[src/rtl/usb_pkg.sv]
`default_nettype none
// ============================================================================
//  Module      : usb_pkg
//  Description : Shared definitions for the USB token-field transmitter:
//                token state encoding, CRC5 polynomial/preset and field widths.
//  Revision    : 1.0 - initial release
// ============================================================================
package usb_pkg;

    localparam int ADDR_W    = 7;
    localparam int ENDP_W    = 4;
    localparam int CRC5_W    = 5;
    localparam int DATA_BITS = ADDR_W + ENDP_W;

    // x^5 + x^2 + 1, with the x^5 term implied by the shift-out
    localparam logic [CRC5_W-1:0] CRC5_POLY = 5'b00101;
    localparam logic [CRC5_W-1:0] CRC5_INIT = 5'b11111;

    typedef enum logic [1:0] {
        ST_IDLE = 2'd0,
        ST_DATA = 2'd1,
        ST_CRC  = 2'd2,
        ST_DONE = 2'd3
    } tx_state_e;

endpackage
`default_nettype wire

[src/rtl/crc5_gen.sv]
`default_nettype none
// ============================================================================
//  Module      : crc5_gen
//  Description : Serial CRC5 LFSR, one data bit per enabled cycle.
//  Ports       : clk     - clock
//                nRst    - asynchronous active-low reset (to CRC5_INIT)
//                preset  - load CRC5_INIT (wins over enable)
//                enable  - fold din into the register this cycle
//                din     - serial data bit
//                crc     - current register contents
//  Revision    : 1.0 - initial release
// ============================================================================
module crc5_gen
    import usb_pkg::*;
(
    input  logic              clk,
    input  logic              nRst,
    input  logic              preset,
    input  logic              enable,
    input  logic              din,
    output logic [CRC5_W-1:0] crc
);

    logic [CRC5_W-1:0] crc_q;
    logic [CRC5_W-1:0] crc_d;
    logic              fb;

    always_comb begin
        fb    = din ^ crc_q[CRC5_W-1];
        crc_d = crc_q;
        if (preset) begin
            crc_d = CRC5_INIT;
        end else if (enable) begin
            crc_d = {crc_q[CRC5_W-2:0], 1'b0} ^ (fb ? CRC5_POLY : '0);
        end
    end

    always_ff @(posedge clk or negedge nRst) begin
        if (!nRst) begin
            crc_q <= CRC5_INIT;
        end else begin
            crc_q <= crc_d;
        end
    end

    assign crc = crc_q;

endmodule
`default_nettype wire

[src/rtl/crc5_token_tx.sv]
`default_nettype none
// ============================================================================
//  Module      : crc5_token_tx
//  Description : Serialises a USB token field (addr, endp, inverted CRC5)
//                as NRZ bits, one bit per shift_en strobe.
//  Ports       : clk, nRst        - clock, asynchronous active-low reset
//                start            - send request (accepted only in IDLE)
//                addr[6:0]        - device address, latched on accept
//                endp[3:0]        - endpoint, latched on accept
//                shift_en         - advance to next bit
//                abort            - cancel current field, back to IDLE
//                tx_bit           - current serial bit (0 when not valid)
//                tx_valid         - tx_bit carries a field bit
//                busy             - not IDLE
//                done             - one-cycle completion pulse
//  Revision    : 1.0 - initial release
// ============================================================================
module crc5_token_tx
    import usb_pkg::*;
(
    input  logic              clk,
    input  logic              nRst,
    input  logic              start,
    input  logic [ADDR_W-1:0] addr,
    input  logic [ENDP_W-1:0] endp,
    input  logic              shift_en,
    input  logic              abort,
    output logic              tx_bit,
    output logic              tx_valid,
    output logic              busy,
    output logic              done
);

    localparam logic [3:0] LAST_DATA = 4'(DATA_BITS - 1);
    localparam logic [3:0] LAST_CRC  = 4'(CRC5_W - 1);

    tx_state_e         state_q, state_d;
    logic [3:0]        cnt_q, cnt_d;
    logic [ADDR_W-1:0] addr_q, addr_d;
    logic [ENDP_W-1:0] endp_q, endp_d;

    logic                 crc_preset;
    logic                 crc_enable;
    logic [CRC5_W-1:0]    crc;
    logic [DATA_BITS-1:0] field;
    logic                 data_bit;
    logic                 crc_bit;

    // Address occupies the low bits so that counter order equals wire order.
    assign field    = {endp_q, addr_q};
    assign data_bit = field[cnt_q];

    // CRC goes out MSB first and inverted; counter restarts at 0 for this phase.
    always_comb begin
        crc_bit = 1'b0;
        case (cnt_q[2:0])
            3'd0:    crc_bit = ~crc[4];
            3'd1:    crc_bit = ~crc[3];
            3'd2:    crc_bit = ~crc[2];
            3'd3:    crc_bit = ~crc[1];
            3'd4:    crc_bit = ~crc[0];
            default: crc_bit = 1'b0;
        endcase
    end

    always_comb begin
        state_d    = state_q;
        cnt_d      = cnt_q;
        addr_d     = addr_q;
        endp_d     = endp_q;
        crc_preset = 1'b0;
        crc_enable = 1'b0;
        tx_bit     = 1'b0;
        tx_valid   = 1'b0;
        busy       = 1'b1;
        done       = 1'b0;

        case (state_q)
            ST_IDLE: begin
                busy = 1'b0;
                if (start) begin
                    addr_d     = addr;
                    endp_d     = endp;
                    cnt_d      = 4'd0;
                    crc_preset = 1'b1;
                    state_d    = ST_DATA;
                end
            end
            ST_DATA: begin
                tx_valid = 1'b1;
                tx_bit   = data_bit;
                if (abort) begin
                    state_d = ST_IDLE;
                end else if (shift_en) begin
                    crc_enable = 1'b1;
                    if (cnt_q == LAST_DATA) begin
                        cnt_d   = 4'd0;
                        state_d = ST_CRC;
                    end else begin
                        cnt_d = cnt_q + 4'd1;
                    end
                end
            end
            ST_CRC: begin
                tx_valid = 1'b1;
                tx_bit   = crc_bit;
                if (abort) begin
                    state_d = ST_IDLE;
                end else if (shift_en) begin
                    if (cnt_q == LAST_CRC) begin
                        cnt_d   = 4'd0;
                        state_d = ST_DONE;
                    end else begin
                        cnt_d = cnt_q + 4'd1;
                    end
                end
            end
            ST_DONE: begin
                done    = 1'b1;
                state_d = ST_IDLE;
            end
            default: begin
                state_d = ST_IDLE;
            end
        endcase
    end

    always_ff @(posedge clk or negedge nRst) begin
        if (!nRst) begin
            state_q <= ST_IDLE;
            cnt_q   <= 4'd0;
            addr_q  <= '0;
            endp_q  <= '0;
        end else begin
            state_q <= state_d;
            cnt_q   <= cnt_d;
            addr_q  <= addr_d;
            endp_q  <= endp_d;
        end
    end

    crc5_gen u_crc5_gen (
        .clk    (clk),
        .nRst   (nRst),
        .preset (crc_preset),
        .enable (crc_enable),
        .din    (data_bit),
        .crc    (crc)
    );

endmodule
`default_nettype wire
[config.mk]
export PLATFORM = asap7
export DESIGN_NAME = crc5_token_tx
export DESIGN_NICKNAME = d
export VERILOG_FILES = /design/src/rtl/usb_pkg.sv /design/src/rtl/crc5_gen.sv /design/src/rtl/crc5_token_tx.sv
export SDC_FILE = /design/constraint.sdc
export NUM_CORES = 1
export LEC_CHECK = 0
export ABC_AREA = 1
export BUFFER_PORTS_ARGS = -buffer_cell BUFx3_ASAP7_75t_R
export CORE_ASPECT_RATIO = 0.6
export CORE_UTILIZATION = 25
export CORNER = BC
export DETAILED_ROUTE_END_ITERATION = 8
export SETUP_SLACK_MARGIN = 15.0
export SLEW_MARGIN = 40
export SYNTH_ARGS = -nofsm -noshare
export SYNTH_HDL_FRONTEND = slang
export SYNTH_SLANG_ARGS = --single-unit
[constraint.sdc]
# times in ps, capacitances in fF
create_clock -name clk -period 250 [get_ports clk]
set_clock_uncertainty 5 [all_clocks]
set_input_delay 62.5 -clock clk [delete_from_list [all_inputs] [get_ports clk]]
set_output_delay 62.5 -clock clk [all_outputs]
set_load 2 [all_outputs]
==> impl_results.html, run 1 <==
<table>
<tr><th>Metric</th><th>Value</th></tr>
<tr><th colspan="2">Synthesis</th></tr>
<tr><td>Flip-flop and latch count after synthesis</td><td>22</td></tr>
<tr><td>Distinct cell type count of the synthesized netlist</td><td>28</td></tr>
<tr><td>Leading post-synthesis cells by cell area</td><td>DFFASRHQNx1 37%, NOR2x1 11%, AO21x1 5.9%, AOI21x1 5.7%, OAI21x1 5.7%</td></tr>
<tr><td>Main flop type after synthesis</td><td>DFFASRHQNx1</td></tr>
<tr><td>Area share of the largest cell type after synthesis</td><td>0.373</td></tr>
<tr><td>Post-synthesis instance area</td><td>22.4 sq um</td></tr>
<tr><td>Seq/Total Area, Yosys</td><td>0.373</td></tr>
<tr><td>Warning count from the yosys run</td><td>1</td></tr>
<tr><td>Syn_area_per_cell</td><td>0.129 sq um</td></tr>
<tr><td>Library cell occupying the most area in the post-synthesis netlist</td><td>DFFASRHQNx1</td></tr>
<tr><td>Top cell types by occurrence after synthesis</td><td>28 x NOR2x1, 26 x INVx1, 22 x DFFASRHQNx1</td></tr>
<tr><td>Most frequent cell after synthesis</td><td>NOR2x1</td></tr>
<tr><td>Synthesized netlist cell count</td><td>173</td></tr>
<tr><td>Async set-or-reset flop fraction in the synthesized netlist</td><td>1.00</td></tr>
<tr><th colspan="2">Final layout</th></tr>
<tr><td>Number of antenna repair diodes</td><td>0</td></tr>
<tr><td>Fraction of layout instances using a drive strength above 1</td><td>0.270</td></tr>
<tr><td>Area added between synthesis and finish</td><td>23.8%</td></tr>
<tr><td>Cell area after layout</td><td>27.7 sq um</td></tr>
<tr><td>Non-filler cells in the finished layout</td><td>278</td></tr>
<tr><td>Final #Nets</td><td>243</td></tr>
<tr><td>Fillers</td><td>434</td></tr>
<tr><th colspan="2">Pwr</th></tr>
<tr><td>Largest vdd supply drop</td><td>5.63 mV</td></tr>
<tr><td>Combinational power share</td><td>0.603</td></tr>
<tr><td>Cell-internal power</td><td>472 uW</td></tr>
<tr><td>Share of total power consumed by net switching</td><td>0.446</td></tr>
<tr><td>Seq pwr share</td><td>0.293</td></tr>
<tr><td>Leakage power of the design</td><td>0.0147 uW</td></tr>
<tr><td>Fraction of power consumed by the clock network</td><td>0.104</td></tr>
<tr><td>Total power per unit cell area</td><td>30,800 nW/um^2</td></tr>
<tr><td>Reported net switching power</td><td>379 uW</td></tr>
<tr><th colspan="2">Place</th></tr>
<tr><td>Final weighted congestion of routability-driven global placement</td><td>0.543</td></tr>
<tr><td>Cell count after placement</td><td>267</td></tr>
<tr><td>Dpl hpwl</td><td>319 microns</td></tr>
<tr><td>DP Worst Slack</td><td>11.7 ps</td></tr>
<tr><td>Port Buffer Count</td><td>19</td></tr>
<tr><td>Placed cell area</td><td>26.6 sq um</td></tr>
<tr><th colspan="2">Floorplanning</th></tr>
<tr><td>Area of the core region</td><td>85.3 sq um</td></tr>
<tr><td>Die outline height</td><td>9.33 microns</td></tr>
<tr><td>Floorplan row count</td><td>26</td></tr>
<tr><td>Die outline area</td><td>133 sq um</td></tr>
<tr><td>Number of top-level pins</td><td>20</td></tr>
<tr><td>Initial standard-cell utilization of the core</td><td>0.262</td></tr>
<tr><td>Chip width</td><td>14.2 microns</td></tr>
<tr><th colspan="2">GRT</th></tr>
<tr><td>Vias in the first global route</td><td>1,481</td></tr>
<tr><td>Maximum number of pins on one net before global-route repair</td><td>24</td></tr>
<tr><td>First-pass GRT wire length</td><td>686 microns</td></tr>
<tr><td>GRT Residual Overflow</td><td>0</td></tr>
<tr><td>GR Util All Layers</td><td>0.0399</td></tr>
<tr><td>M3 Track Usage GR</td><td>0.0646</td></tr>
<tr><td>GRT busiest layer</td><td>M2</td></tr>
<tr><td>GR Util M2</td><td>0.107</td></tr>
<tr><td>M4 Usage GRT</td><td>0.0159</td></tr>
<tr><th colspan="2">Clock network</th></tr>
<tr><td>Clock Pin Slew Worst Setup and Hold Paths</td><td>18 ps</td></tr>
<tr><td>Insertion delay to the later sink of the worst-skew pair</td><td>40 ps</td></tr>
<tr><td>Clk buf depth</td><td>2</td></tr>
<tr><td>Number of CTS-inserted buffers</td><td>3</td></tr>
<tr><td>H-tree depth</td><td>1</td></tr>
<tr><td>TritonCTS clock tree</td><td>done</td></tr>
<tr><td>Master cell of the clock root buffer</td><td>BUFx4</td></tr>
<tr><td>Num Clock Sinks</td><td>22</td></tr>
<tr><th colspan="2">Status</th></tr>
<tr><td>Violations in the final reports</td><td>setup timing</td></tr>
<tr><td>Outcome</td><td>finished with violations</td></tr>
<tr><th colspan="2">Timing</th></tr>
<tr><td>Slew at the pin with the worst max-slew slack</td><td>63.2 ps</td></tr>
<tr><td>Fin crit period</td><td>281 ps</td></tr>
<tr><td>Unrepaired setup endpoints after global routing</td><td>true</td></tr>
<tr><td>Minimum hold slack</td><td>20.1 ps</td></tr>
<tr><td>Peak Freq</td><td>3.56 GHz</td></tr>
<tr><td>Post-route worst setup slack</td><td>-31.1 ps</td></tr>
<tr><td>Final count of negative-setup-slack endpoints</td><td>1</td></tr>
<tr><td>Worst max-slew margin expressed relative to the limit</td><td>0.803</td></tr>
<tr><td>Final Slew Violations</td><td>0</td></tr>
<tr><td>Count of endpoints failing hold in the final timing report</td><td>0</td></tr>
<tr><td>Part of the cycle the worst path needs</td><td>1.12</td></tr>
<tr><th colspan="2">Setup path</th></tr>
<tr><td>Kind of launch point of the worst setup path</td><td>flip-flop</td></tr>
<tr><td>Critical path class</td><td>flip-flop to primary output</td></tr>
<tr><td>Endpoint kind of the worst setup timing path</td><td>primary output</td></tr>
<tr><td>Data arrival at the endpoint of the critical path</td><td>214 ps</td></tr>
<tr><td>Critical path fanouts, max</td><td>7</td></tr>
<tr><td>Required time reported for the critical path endpoint</td><td>183 ps</td></tr>
<tr><th colspan="2">Drt</th></tr>
<tr><td>Number of vias after detailed routing</td><td>1,593</td></tr>
<tr><td>Final WL</td><td>409 microns</td></tr>
<tr><td>Post-DR vias/cell</td><td>5.73</td></tr>
<tr><td>Iteration count of the initial detailed-routing pass</td><td>4</td></tr>
<tr><td>DRC Markers</td><td>0</td></tr>
<tr><td>Drt wl/cell</td><td>1.47 microns</td></tr>
<tr><td>Number of design-rule violations left by the first detailed-router iteration</td><td>14</td></tr>
<tr><td>Antenna viol nets, final</td><td>0</td></tr>
<tr><th colspan="2">Hold path</th></tr>
<tr><td>Type of the tightest min-delay check</td><td>primary input to asynchronous set/reset pin</td></tr>
<tr><th colspan="2">Flow run</th></tr>
<tr><td>Max-cap violation count</td><td>0</td></tr>
</table>
path summary, 6_finish.rpt:
kind / from / endpoint / slack (ps) / cells after the start
min reg2reg: u_crc5_gen.crc[2]$_DFFE_PN1P_ / u_crc5_gen.crc[3]$_DFFE_PN1P_ / 38 / 1
min: nRst / state_q[1]$_DFFE_PN0P_ / 20 / 1
max in group asynchronous: nRst / u_crc5_gen.crc[4]$_DFFE_PN1P_ / 189 / 1
max reg2reg: cnt_q[0]$_DFFE_PN0P_ / state_q[1]$_DFFE_PN0P_ / 43 / 9
min in group clk: addr[3] / addr_q[3]$_DFFE_PN0P_ / 27 / 2
max: cnt_q[0]$_DFFE_PN0P_ / tx_bit / -31 / 7
layer usage:
metal,part of all wire,up-vias,routed length [microns]
M5,0.029,0,12
M6,0,0,0
M4,0.066,18,27
M7,0,-,0
M3,0.41,64,168
M1,-,637,-
M2,0.49,874,200
cell usage in the layout, fill, tap and decap left out, types with 3 or more instances in the layout:
cell type	n
AND3x1	8
AO21x1	15
AOI21x1	11
AOI22x1	4
BUFx3	34
BUFx4	3
DFFASRHQNx1	22
INVx1	26
NAND2x1	9
NAND2x2	3
NOR2x1	28
NOR2x2	3
OA21x2	6
OAI21x1	11
TIEHIx1	22
cell type report:
cell class	count	area (sq um)	area share
tie cells	22	0.962	0.0348
well taps	52	1.52	0.0548
clock buffers	4	0.481	0.0174
inverters	31	1.50	0.0542
flip-flops and latches	22	8.34	0.301
repair buffers	35	3.12	0.113
multi-input cells	112	11.8	0.425
state kept, by name (all words and copies together), names as in the netlist:
name,cells
addr_q,7
u_crc5_gen.crc,5
state_q,2
cnt_q,4
endp_q,4
critical path, stage by stage (launching register included):
cell and delay, ps:
DFFASRHQNx1 51, BUFx3 24, AND2x4 17, AO22x2 18, OA21x2 16, AO21x1 15
AO22x1 19, BUFx3 14
cell families (layout without fill, tap and decap cells):
| family | count (synthesis) | count (layout) | share of synthesized area |
|---|---|---|---|
| buffers and inverters | 38 | 70 | 0.0997 |
| XOR/XNOR | 1 | 1 | 0.00782 |
| flip-flops | 22 | 22 | 0.373 |
| AO/OA/AOI/OAI | 52 | 52 | 0.257 |
| other | 1 | 22 | 0.00196 |
| AND/OR/NAND/NOR | 59 | 59 | 0.260 |
stage by stage:
stage | setup TNS (ps) | total power [uW] | util
floorplan | 0 | 666 | -
global placement | 0 | 741 | 0.312
detailed placement | 0 | 740 | 0.312
CTS | -32.5 | 841 | 0.321
global route | -37.1 | 887 | 0.325
finish | -31.1 | 852 | 0.325
power groups by stage:
stage | logic (uW) | clock network (uW) | registers (uW)
after CTS | 493 | 90.5 | 258
after global placement | 480 | 0 | 261
after global routing | 538 | 95.3 | 254
after detailed placement | 479 | 0 | 261
after floorplan | 411 | 0 | 255
final | 513 | 88.6 | 250
what timing repair did:
action,4_1_cts,5_1_grt
resized for setup,1,0
gates cloned,0,0
pin swaps,3,1
hold buffers,0,0
setup buffers,3,4
endpoints found under the setup margin,1,2
(Power assumes the default switching activity.)
==> run 2, diff against run 1 <==
--- a/config.mk
+++ b/config.mk
@@ -8,9 +8,10 @@
 export ABC_AREA = 1
 export BUFFER_PORTS_ARGS = -buffer_cell BUFx3_ASAP7_75t_R
 export CORE_ASPECT_RATIO = 0.6
-export CORE_UTILIZATION = 25
+export CORE_UTILIZATION = 55
 export CORNER = BC
 export DETAILED_ROUTE_END_ITERATION = 8
+export PLACE_DENSITY = 0.77
 export SETUP_SLACK_MARGIN = 15.0
 export SLEW_MARGIN = 40
 export SYNTH_ARGS = -nofsm -noshare
==> impl_results.html, run 2 (synthesis results as in run 1) <==
<table>
<tr><th>Metric</th><th>Value</th></tr>
<tr><th colspan="2">Floorplanning</th></tr>
<tr><td>Die outline height</td><td>6.94 microns (-26%)</td></tr>
<tr><td>Number of top-level pins</td><td>20 (unchanged)</td></tr>
<tr><td>Die outline area</td><td>71.0 sq um (-46%)</td></tr>
<tr><td>Floorplan row count</td><td>17 (-35%)</td></tr>
<tr><td>Area of the core region</td><td>37.4 sq um (-56%)</td></tr>
<tr><td>Initial standard-cell utilization of the core</td><td>0.598 (+0.335)</td></tr>
<tr><td>Chip width</td><td>10.2 microns (-28%)</td></tr>
<tr><th colspan="2">Final layout</th></tr>
<tr><td>Area added between synthesis and finish</td><td>22.2%</td></tr>
<tr><td>Fraction of layout instances using a drive strength above 1</td><td>0.276 (+0.00640)</td></tr>
<tr><td>Number of antenna repair diodes</td><td>0 (unchanged)</td></tr>
<tr><td>Leading cell type in the layout, fill and taps excluded</td><td>BUFx3</td></tr>
<tr><td>Cell area after layout</td><td>27.3 sq um (-1.3%)</td></tr>
<tr><td>Final #Nets</td><td>245 (+0.82%)</td></tr>
<tr><td>Register bank with the most flops</td><td>addr_q</td></tr>
<tr><td>Max reg flops</td><td>7 (unchanged)</td></tr>
<tr><td>Most frequent cells in the layout</td><td>33 x BUFx3, 28 x NOR2x1, 26 x INVx1, 22 x DFFASRHQNx1, 22 x TIEHIx1</td></tr>
<tr><th colspan="2">Setup path</th></tr>
<tr><td>Kind of launch point of the worst setup path</td><td>flip-flop</td></tr>
<tr><td>Worst-case reg-to-reg path depth</td><td>9 (unchanged)</td></tr>
<tr><td>Data arrival at the endpoint of the critical path</td><td>214 ps (about the same)</td></tr>
<tr><td>Required time reported for the critical path endpoint</td><td>183 ps (about the same)</td></tr>
<tr><td>Critical path fanouts, max</td><td>7 (unchanged)</td></tr>
<tr><td>Reg-to-Reg End</td><td>state_q[1]$_DFFE_PN0P_</td></tr>
<tr><td>Launch point of the worst reg-to-reg path</td><td>cnt_q[0]$_DFFE_PN0P_</td></tr>
<tr><td>Critical path class</td><td>flip-flop to primary output</td></tr>
<tr><td>Endpoint kind of the worst setup timing path</td><td>primary output</td></tr>
<tr><td>Setup slack on the worst flop-to-flop path</td><td>41 ps (-2 ps)</td></tr>
<tr><th colspan="2">Flow run</th></tr>
<tr><td>Max-cap violation count</td><td>0 (unchanged)</td></tr>
<tr><th colspan="2">Status</th></tr>
<tr><td>Outcome</td><td>finished with violations</td></tr>
<tr><td>Violations in the final reports</td><td>setup timing</td></tr>
<tr><th colspan="2">Drt</th></tr>
<tr><td>Top layer used by detailed routing</td><td>M5</td></tr>
<tr><td>Total M3 wirelength after detailed routing</td><td>193 microns (+15%)</td></tr>
<tr><td>Post-DR vias/cell</td><td>6.49 (+13%)</td></tr>
<tr><td>Number of design-rule violations left by the first detailed-router iteration</td><td>12 (-2)</td></tr>
<tr><td>Iteration count of the initial detailed-routing pass</td><td>2 (-2)</td></tr>
<tr><td>M2 routed wirelength after detailed routing</td><td>156 microns (-22%)</td></tr>
<tr><td>Number of vias after detailed routing</td><td>1,701 (+6.8%)</td></tr>
<tr><td>M4 wire length</td><td>42 microns (+56%)</td></tr>
<tr><td>DRC Markers</td><td>0 (unchanged)</td></tr>
<tr><td>Drt wl/cell</td><td>1.58 microns (+7.1%)</td></tr>
<tr><td>Final WL</td><td>413 microns (+0.98%)</td></tr>
<tr><td>Antenna viol nets, final</td><td>0 (unchanged)</td></tr>
<tr><th colspan="2">Timing</th></tr>
<tr><td>Count of endpoints failing hold in the final timing report</td><td>0 (unchanged)</td></tr>
<tr><td>Final count of negative-setup-slack endpoints</td><td>1 (unchanged)</td></tr>
<tr><td>Post-route worst setup slack</td><td>-31.8 ps (-0.700 ps)</td></tr>
<tr><td>Unrepaired setup endpoints after global routing</td><td>true</td></tr>
<tr><td>Minimum hold slack</td><td>18.6 ps (-1.50 ps)</td></tr>
<tr><td>Peak Freq</td><td>3.55 GHz (-0.25%)</td></tr>
<tr><td>Part of the cycle the worst path needs</td><td>1.13 (+0.00280)</td></tr>
<tr><td>Final Slew Violations</td><td>0 (unchanged)</td></tr>
<tr><td>Slew at the pin with the worst max-slew slack</td><td>56.0 ps (-7.14 ps)</td></tr>
<tr><td>Fin crit period</td><td>282 ps (+0.700 ps)</td></tr>
<tr><td>Worst max-slew margin expressed relative to the limit</td><td>0.825 (+0.0223)</td></tr>
<tr><th colspan="2">GRT</th></tr>
<tr><td>GR Util All Layers</td><td>0.0766 (+0.0367)</td></tr>
<tr><td>First-pass GRT wire length</td><td>700 microns (+2.0%)</td></tr>
<tr><td>Vias in the first global route</td><td>1,555 (+5.0%)</td></tr>
<tr><td>Maximum number of pins on one net before global-route repair</td><td>24 (unchanged)</td></tr>
<tr><td>GRT Residual Overflow</td><td>0 (unchanged)</td></tr>
<tr><th colspan="2">Place</th></tr>
<tr><td>Final weighted congestion of routability-driven global placement</td><td>0.573 (+5.6%)</td></tr>
<tr><td>Port Buffer Count</td><td>19 (unchanged)</td></tr>
<tr><td>Dpl hpwl</td><td>313 microns (-2.0%)</td></tr>
<tr><td>Placed cell area</td><td>26.0 sq um (-2.3%)</td></tr>
<tr><th colspan="2">Clock network</th></tr>
<tr><td>Number of CTS-inserted buffers</td><td>3 (unchanged)</td></tr>
<tr><td>Master cell of the clock root buffer</td><td>BUFx2</td></tr>
<tr><td>Clock Pin Slew Worst Setup and Hold Paths</td><td>31 ps (+13 ps)</td></tr>
<tr><td>TritonCTS clock tree</td><td>done</td></tr>
<tr><td>Insertion delay to the later sink of the worst-skew pair</td><td>37 ps (-4 ps)</td></tr>
<tr><td>Clk buf depth</td><td>2 (unchanged)</td></tr>
<tr><td>Num Clock Sinks</td><td>22 (unchanged)</td></tr>
<tr><td>H-tree depth</td><td>1 (unchanged)</td></tr>
<tr><th colspan="2">Pwr</th></tr>
<tr><td>Fraction of power consumed by the clock network</td><td>0.075 (-0.029)</td></tr>
<tr><td>Total power per unit cell area</td><td>30,600 nW/um^2 (-0.38%)</td></tr>
<tr><td>Cell-internal power</td><td>449 uW (-5.0%)</td></tr>
<tr><td>Leakage power of the design</td><td>0.0151 uW (+2.6%)</td></tr>
<tr><td>Largest vdd supply drop</td><td>7.38 mV (+31%)</td></tr>
<tr><td>Seq pwr share</td><td>0.301 (+0.008)</td></tr>
<tr><td>Reported net switching power</td><td>389 uW (+2.4%)</td></tr>
<tr><td>Combinational power share</td><td>0.624 (+0.021)</td></tr>
<tr><td>Share of total power consumed by net switching</td><td>0.464 (+0.0187)</td></tr>
<tr><th colspan="2">Hold path</th></tr>
<tr><td>Type of the tightest min-delay check</td><td>primary input to asynchronous set/reset pin</td></tr>
</table>
run 2: power by group through the flow:
stage	sequential, uW	clock, uW	combinational, uW
floorplan	255	0	411
global placement	265	0	465
detailed placement	266	0	472
CTS	258	63.5	496
global route	255	66.9	546
finish	252	62.5	522
run 2: worst max-delay path by stage:
stage / start / endpoint / slack, ps / depth (start not counted)
2_1_floorplan: cnt_q[0]$_DFFE_PN0P_ / tx_bit / 27 / 7
3_3_place_gp: cnt_q[1]$_DFFE_PN0P_ / tx_bit / 9 / 8
3_5_place_dp: cnt_q[1]$_DFFE_PN0P_ / tx_bit / 6 / 7
4_1_cts: cnt_q[0]$_DFFE_PN0P_ / tx_bit / -30 / 7
5_1_grt: cnt_q[0]$_DFFE_PN0P_ / tx_bit / -37 / 8
6_report: cnt_q[0]$_DFFE_PN0P_ / tx_bit / -32 / 7
run 2: critical path, cell delays in order, from the launching register on:
cell         delay, ps
DFFASRHQNx1         57
BUFx6f              22
AND2x4              16
AO22x2              18
OA21x2              16
AO21x1              15
AO22x1              19
BUFx3               14
run 2: per-stage QoR:
stage               instances  setup TNS [ps]  total power, uW  worst slack [ps]   util
floorplan                 194               0              666              27.3      -
global placement          248               0              730              9.00  0.694
detailed placement        248               0              737              5.60  0.694
CTS                       256           -30.5              817             -30.5  0.713
global route              262           -36.9              867             -36.9  0.730
finish                    262           -31.8              837             -31.8  0.730
run 2: cell type report:
type,count,area [sq um]
sequential,22,8.34
multi-input combinational,112,11.8
fill,187,10.1
clock buffer,3,0.219
tie,22,0.962
inverter,31,1.50
tap,34,0.991
clock inverter,1,0.0729
timing repair buffer,37,3.47
run 2: layer usage:
metal	global-route usage	up-vias
M1	-	641
M2	0.191	932
M3	0.138	105
M4	0.0265	23
M5	0.0235	0
M6	0	0
M7	0	-
run 2: timing repair:
item	CTS	global route
setup endpoints to repair	1	2
resized for setup	1	1
setup buffers	3	6
pin swaps	3	2
hold endpoints to repair	0	0
hold buffers	0	0
cloned	1	0
==> run 3, diff against run 2 <==
==> constraint.sdc (replaced) <==
# times in ps, capacitances in fF
create_clock -name clk -period 250 [get_ports clk]
set_clock_uncertainty 5 [all_clocks]
set_input_delay 50 -clock clk [delete_from_list [all_inputs] [get_ports clk]]
set_output_delay 50 -clock clk [all_outputs]
set_load 2 [all_outputs]
==> impl_results.html, run 3 (synthesis results as in run 1) <==
<table>
<tr><th>Metric</th><th>Value</th></tr>
<tr><th colspan="2">Floorplanning</th></tr>
<tr><td>Die outline height</td><td>6.94 microns (unchanged)</td></tr>
<tr><td>Floorplan row count</td><td>17 (unchanged)</td></tr>
<tr><td>Initial standard-cell utilization of the core</td><td>0.598 (unchanged)</td></tr>
<tr><td>Die outline area</td><td>71.0 sq um (unchanged)</td></tr>
<tr><td>Area of the core region</td><td>37.4 sq um (unchanged)</td></tr>
<tr><td>Chip width</td><td>10.2 microns (unchanged)</td></tr>
<tr><td>Number of top-level pins</td><td>20 (unchanged)</td></tr>
<tr><th colspan="2">Drt</th></tr>
<tr><td>Total M3 wirelength after detailed routing</td><td>182 microns (-5.7%)</td></tr>
<tr><td>M2 routed wirelength after detailed routing</td><td>161 microns (+3.2%)</td></tr>
<tr><td>Drt wl/cell</td><td>1.54 microns (-2.1%)</td></tr>
<tr><td>M4 wire length</td><td>36 microns (-14%)</td></tr>
<tr><td>DRC Markers</td><td>0 (unchanged)</td></tr>
<tr><td>Number of design-rule violations left by the first detailed-router iteration</td><td>13 (+1)</td></tr>
<tr><td>Antenna viol nets, final</td><td>0 (unchanged)</td></tr>
<tr><td>Final WL</td><td>398 microns (-3.6%)</td></tr>
<tr><td>Number of vias after detailed routing</td><td>1,604 (-5.7%)</td></tr>
<tr><td>Post-DR vias/cell</td><td>6.22 (-4.2%)</td></tr>
<tr><td>Iteration count of the initial detailed-routing pass</td><td>3 (+1)</td></tr>
<tr><th colspan="2">Clock network</th></tr>
<tr><td>Insertion delay to the later sink of the worst-skew pair</td><td>36 ps (about the same)</td></tr>
<tr><td>Count of hold buffers inserted by post-cts repair</td><td>0 (unchanged)</td></tr>
<tr><td>TritonCTS clock tree</td><td>done</td></tr>
<tr><td>Master cell of the clock root buffer</td><td>BUFx2</td></tr>
<tr><td>Num Clock Sinks</td><td>22 (unchanged)</td></tr>
<tr><td>Number of CTS-inserted buffers</td><td>3 (unchanged)</td></tr>
<tr><td>Clock Pin Slew Worst Setup and Hold Paths</td><td>29 ps (-2 ps)</td></tr>
<tr><td>Clk buf depth</td><td>2 (unchanged)</td></tr>
<tr><td>H-tree depth</td><td>1 (unchanged)</td></tr>
<tr><th colspan="2">Place</th></tr>
<tr><td>Final weighted congestion of routability-driven global placement</td><td>0.547 (-4.6%)</td></tr>
<tr><td>Dpl hpwl</td><td>316 microns (+1.2%)</td></tr>
<tr><td>Port Buffer Count</td><td>19 (unchanged)</td></tr>
<tr><td>Placed cell area</td><td>25.7 sq um (-1.0%)</td></tr>
<tr><td>Cell count after placement</td><td>245 (-1.2%)</td></tr>
<tr><td>DP Worst Slack</td><td>18.6 ps (+13.0 ps)</td></tr>
<tr><th colspan="2">Setup path</th></tr>
<tr><td>Data arrival at the endpoint of the critical path</td><td>212 ps (-2 ps)</td></tr>
<tr><td>Endpoint kind of the worst setup timing path</td><td>primary output</td></tr>
<tr><td>Critical path fanouts, max</td><td>6 (-1)</td></tr>
<tr><td>Critical path class</td><td>flip-flop to primary output</td></tr>
<tr><td>Required time reported for the critical path endpoint</td><td>195 ps (+13 ps)</td></tr>
<tr><td>Kind of launch point of the worst setup path</td><td>flip-flop</td></tr>
<tr><th colspan="2">Timing</th></tr>
<tr><td>Worst max-slew margin expressed relative to the limit</td><td>0.807 (-0.0183)</td></tr>
<tr><td>Fin crit period</td><td>267 ps (-14.4 ps)</td></tr>
<tr><td>Final Slew Violations</td><td>0 (unchanged)</td></tr>
<tr><td>Slew at the pin with the worst max-slew slack</td><td>61.9 ps (+5.85 ps)</td></tr>
<tr><td>Final count of negative-setup-slack endpoints</td><td>1 (unchanged)</td></tr>
<tr><td>Aggregate negative setup slack</td><td>-17.4 ps (+14.4 ps)</td></tr>
<tr><td>Unrepaired setup endpoints after global routing</td><td>true</td></tr>
<tr><td>Peak Freq</td><td>3.74 GHz (+5.4%)</td></tr>
<tr><td>Count of endpoints failing hold in the final timing report</td><td>0 (unchanged)</td></tr>
<tr><td>Part of the cycle the worst path needs</td><td>1.07 (-0.0576)</td></tr>
<tr><td>Post-route worst setup slack</td><td>-17.4 ps (+14.4 ps)</td></tr>
<tr><th colspan="2">Final layout</th></tr>
<tr><td>Area added between synthesis and finish</td><td>20.1%</td></tr>
<tr><td>Final #Nets</td><td>241 (-1.6%)</td></tr>
<tr><td>Leading cell type in the layout, fill and taps excluded</td><td>BUFx3</td></tr>
<tr><td>Number of antenna repair diodes</td><td>0 (unchanged)</td></tr>
<tr><td>Register bank with the most flops</td><td>addr_q</td></tr>
<tr><td>Max reg flops</td><td>7 (unchanged)</td></tr>
<tr><td>Fraction of layout instances using a drive strength above 1</td><td>0.263 (-0.0129)</td></tr>
<tr><td>Multi-input gate area</td><td>11.8 sq um (unchanged)</td></tr>
<tr><td>Fillers</td><td>187 (unchanged)</td></tr>
<tr><td>Storage element area</td><td>8.34 sq um (unchanged)</td></tr>
<tr><td>Most frequent cells in the layout</td><td>31 x BUFx3, 28 x NOR2x1, 26 x INVx1, 22 x DFFASRHQNx1, 22 x TIEHIx1</td></tr>
<tr><td>Non-filler cells in the finished layout</td><td>258 (-1.5%)</td></tr>
<tr><td>Cell area after layout</td><td>26.9 sq um (-1.7%)</td></tr>
<tr><th colspan="2">Pwr</th></tr>
<tr><td>Largest vdd supply drop</td><td>6.84 mV (-7.2%)</td></tr>
<tr><td>Design Power</td><td>828 uW (-1.1%)</td></tr>
<tr><td>Leakage power of the design</td><td>0.0144 uW (-4.8%)</td></tr>
<tr><td>Total power per unit cell area</td><td>30,800 nW/um^2 (+0.66%)</td></tr>
<tr><th colspan="2">Status</th></tr>
<tr><td>Outcome</td><td>finished with violations</td></tr>
<tr><td>Violations in the final reports</td><td>setup timing</td></tr>
<tr><th colspan="2">GRT</th></tr>
<tr><td>First-pass GRT wire length</td><td>683 microns (-2.4%)</td></tr>
<tr><td>GR Util All Layers</td><td>0.0760 (-0.000571)</td></tr>
<tr><td>GRT Residual Overflow</td><td>0 (unchanged)</td></tr>
<tr><td>Maximum number of pins on one net before global-route repair</td><td>24 (unchanged)</td></tr>
<tr><td>Vias in the first global route</td><td>1,524 (-2.0%)</td></tr>
<tr><th colspan="2">Hold path</th></tr>
<tr><td>Type of the tightest min-delay check</td><td>primary input to asynchronous set/reset pin</td></tr>
<tr><th colspan="2">Flow run</th></tr>
<tr><td>Max-cap violation count</td><td>0 (unchanged)</td></tr>
</table>
==> run 3: cell types whose count changed in the layout (fill, tap and decap cells not counted), sizes merged <==
cell  delta
BUF      -4
==> run 3: metrics by stage <==
step	hold slack (ps)	utilization
6_report	7.53	0.718
2_1_floorplan	19.2	-
3_3_place_gp	39.0	0.687
5_1_grt	6.77	0.718
3_5_place_dp	38.0	0.687
4_1_cts	7.90	0.706
==> run 3: worst max-delay path: stages, from the launching register on <==
cell	delay, ps
DFFASRHQNx1	55
BUFx6f	21
AND2x4	16
AOI22x1	11
NAND2x1	11
NAND2x2	16
NAND2x1	9
AO22x1	19
BUFx3	14
==> run 3: path summary, 6_finish.rpt <==
kind                                               start                             to  slack (ps)  cells past startpoint
max in group asynchronous                           nRst  u_crc5_gen.crc[2]$_DFFE_PN1P_         202                      1
min                                                 nRst          endp_q[2]$_DFFE_PN0P_           8                      1
min reg2reg                u_crc5_gen.crc[2]$_DFFE_PN1P_  u_crc5_gen.crc[3]$_DFFE_PN1P_          38                      1
max reg2reg                       state_q[1]$_DFFE_PN0P_           cnt_q[3]$_DFFE_PN0P_          41                      7
min in group clk                                 endp[3]          endp_q[3]$_DFFE_PN0P_          17                      2
max                                 cnt_q[0]$_DFFE_PN0P_                         tx_bit         -17                      8
==> run 3: layout make-up <==
class / instances / share of cell area
multi-input combinational: 112 / 0.438
sequential: 22 / 0.311
timing repair buffer: 33 / 0.112
inverter: 31 / 0.0559
tap: 34 / 0.0369
tie: 22 / 0.0358
clock buffer: 3 / 0.00814
clock inverter: 1 / 0.00271
==> run 3: where the power goes <==
| part | internal [uW] | leakage, uW | switching, uW |
|---|---|---|---|
| Clock | 18.7 | 0.000179 | 42.2 |
| Sequential | 199 | 0.00255 | 59.8 |
| Combinational | 224 | 0.0116 | 285 |
==> run 3: layer usage <==
metal,share of wire,track usage
M6,0,0
M2,0.40,0.194
M4,0.090,0.0235
M3,0.46,0.133
M5,0.045,0.0271
M7,0,0
==> run 3: what timing repair did <==
| item | CTS | global route |
|---|---|---|
| hold endpoints to repair | 0 | 0 |
| endpoints found under the setup margin | 1 | 1 |
| setup buffers | 3 | 5 |
| cloned | 1 | 0 |
| resized for setup | 2 | 0 |
| pin swaps | 2 | 2 |
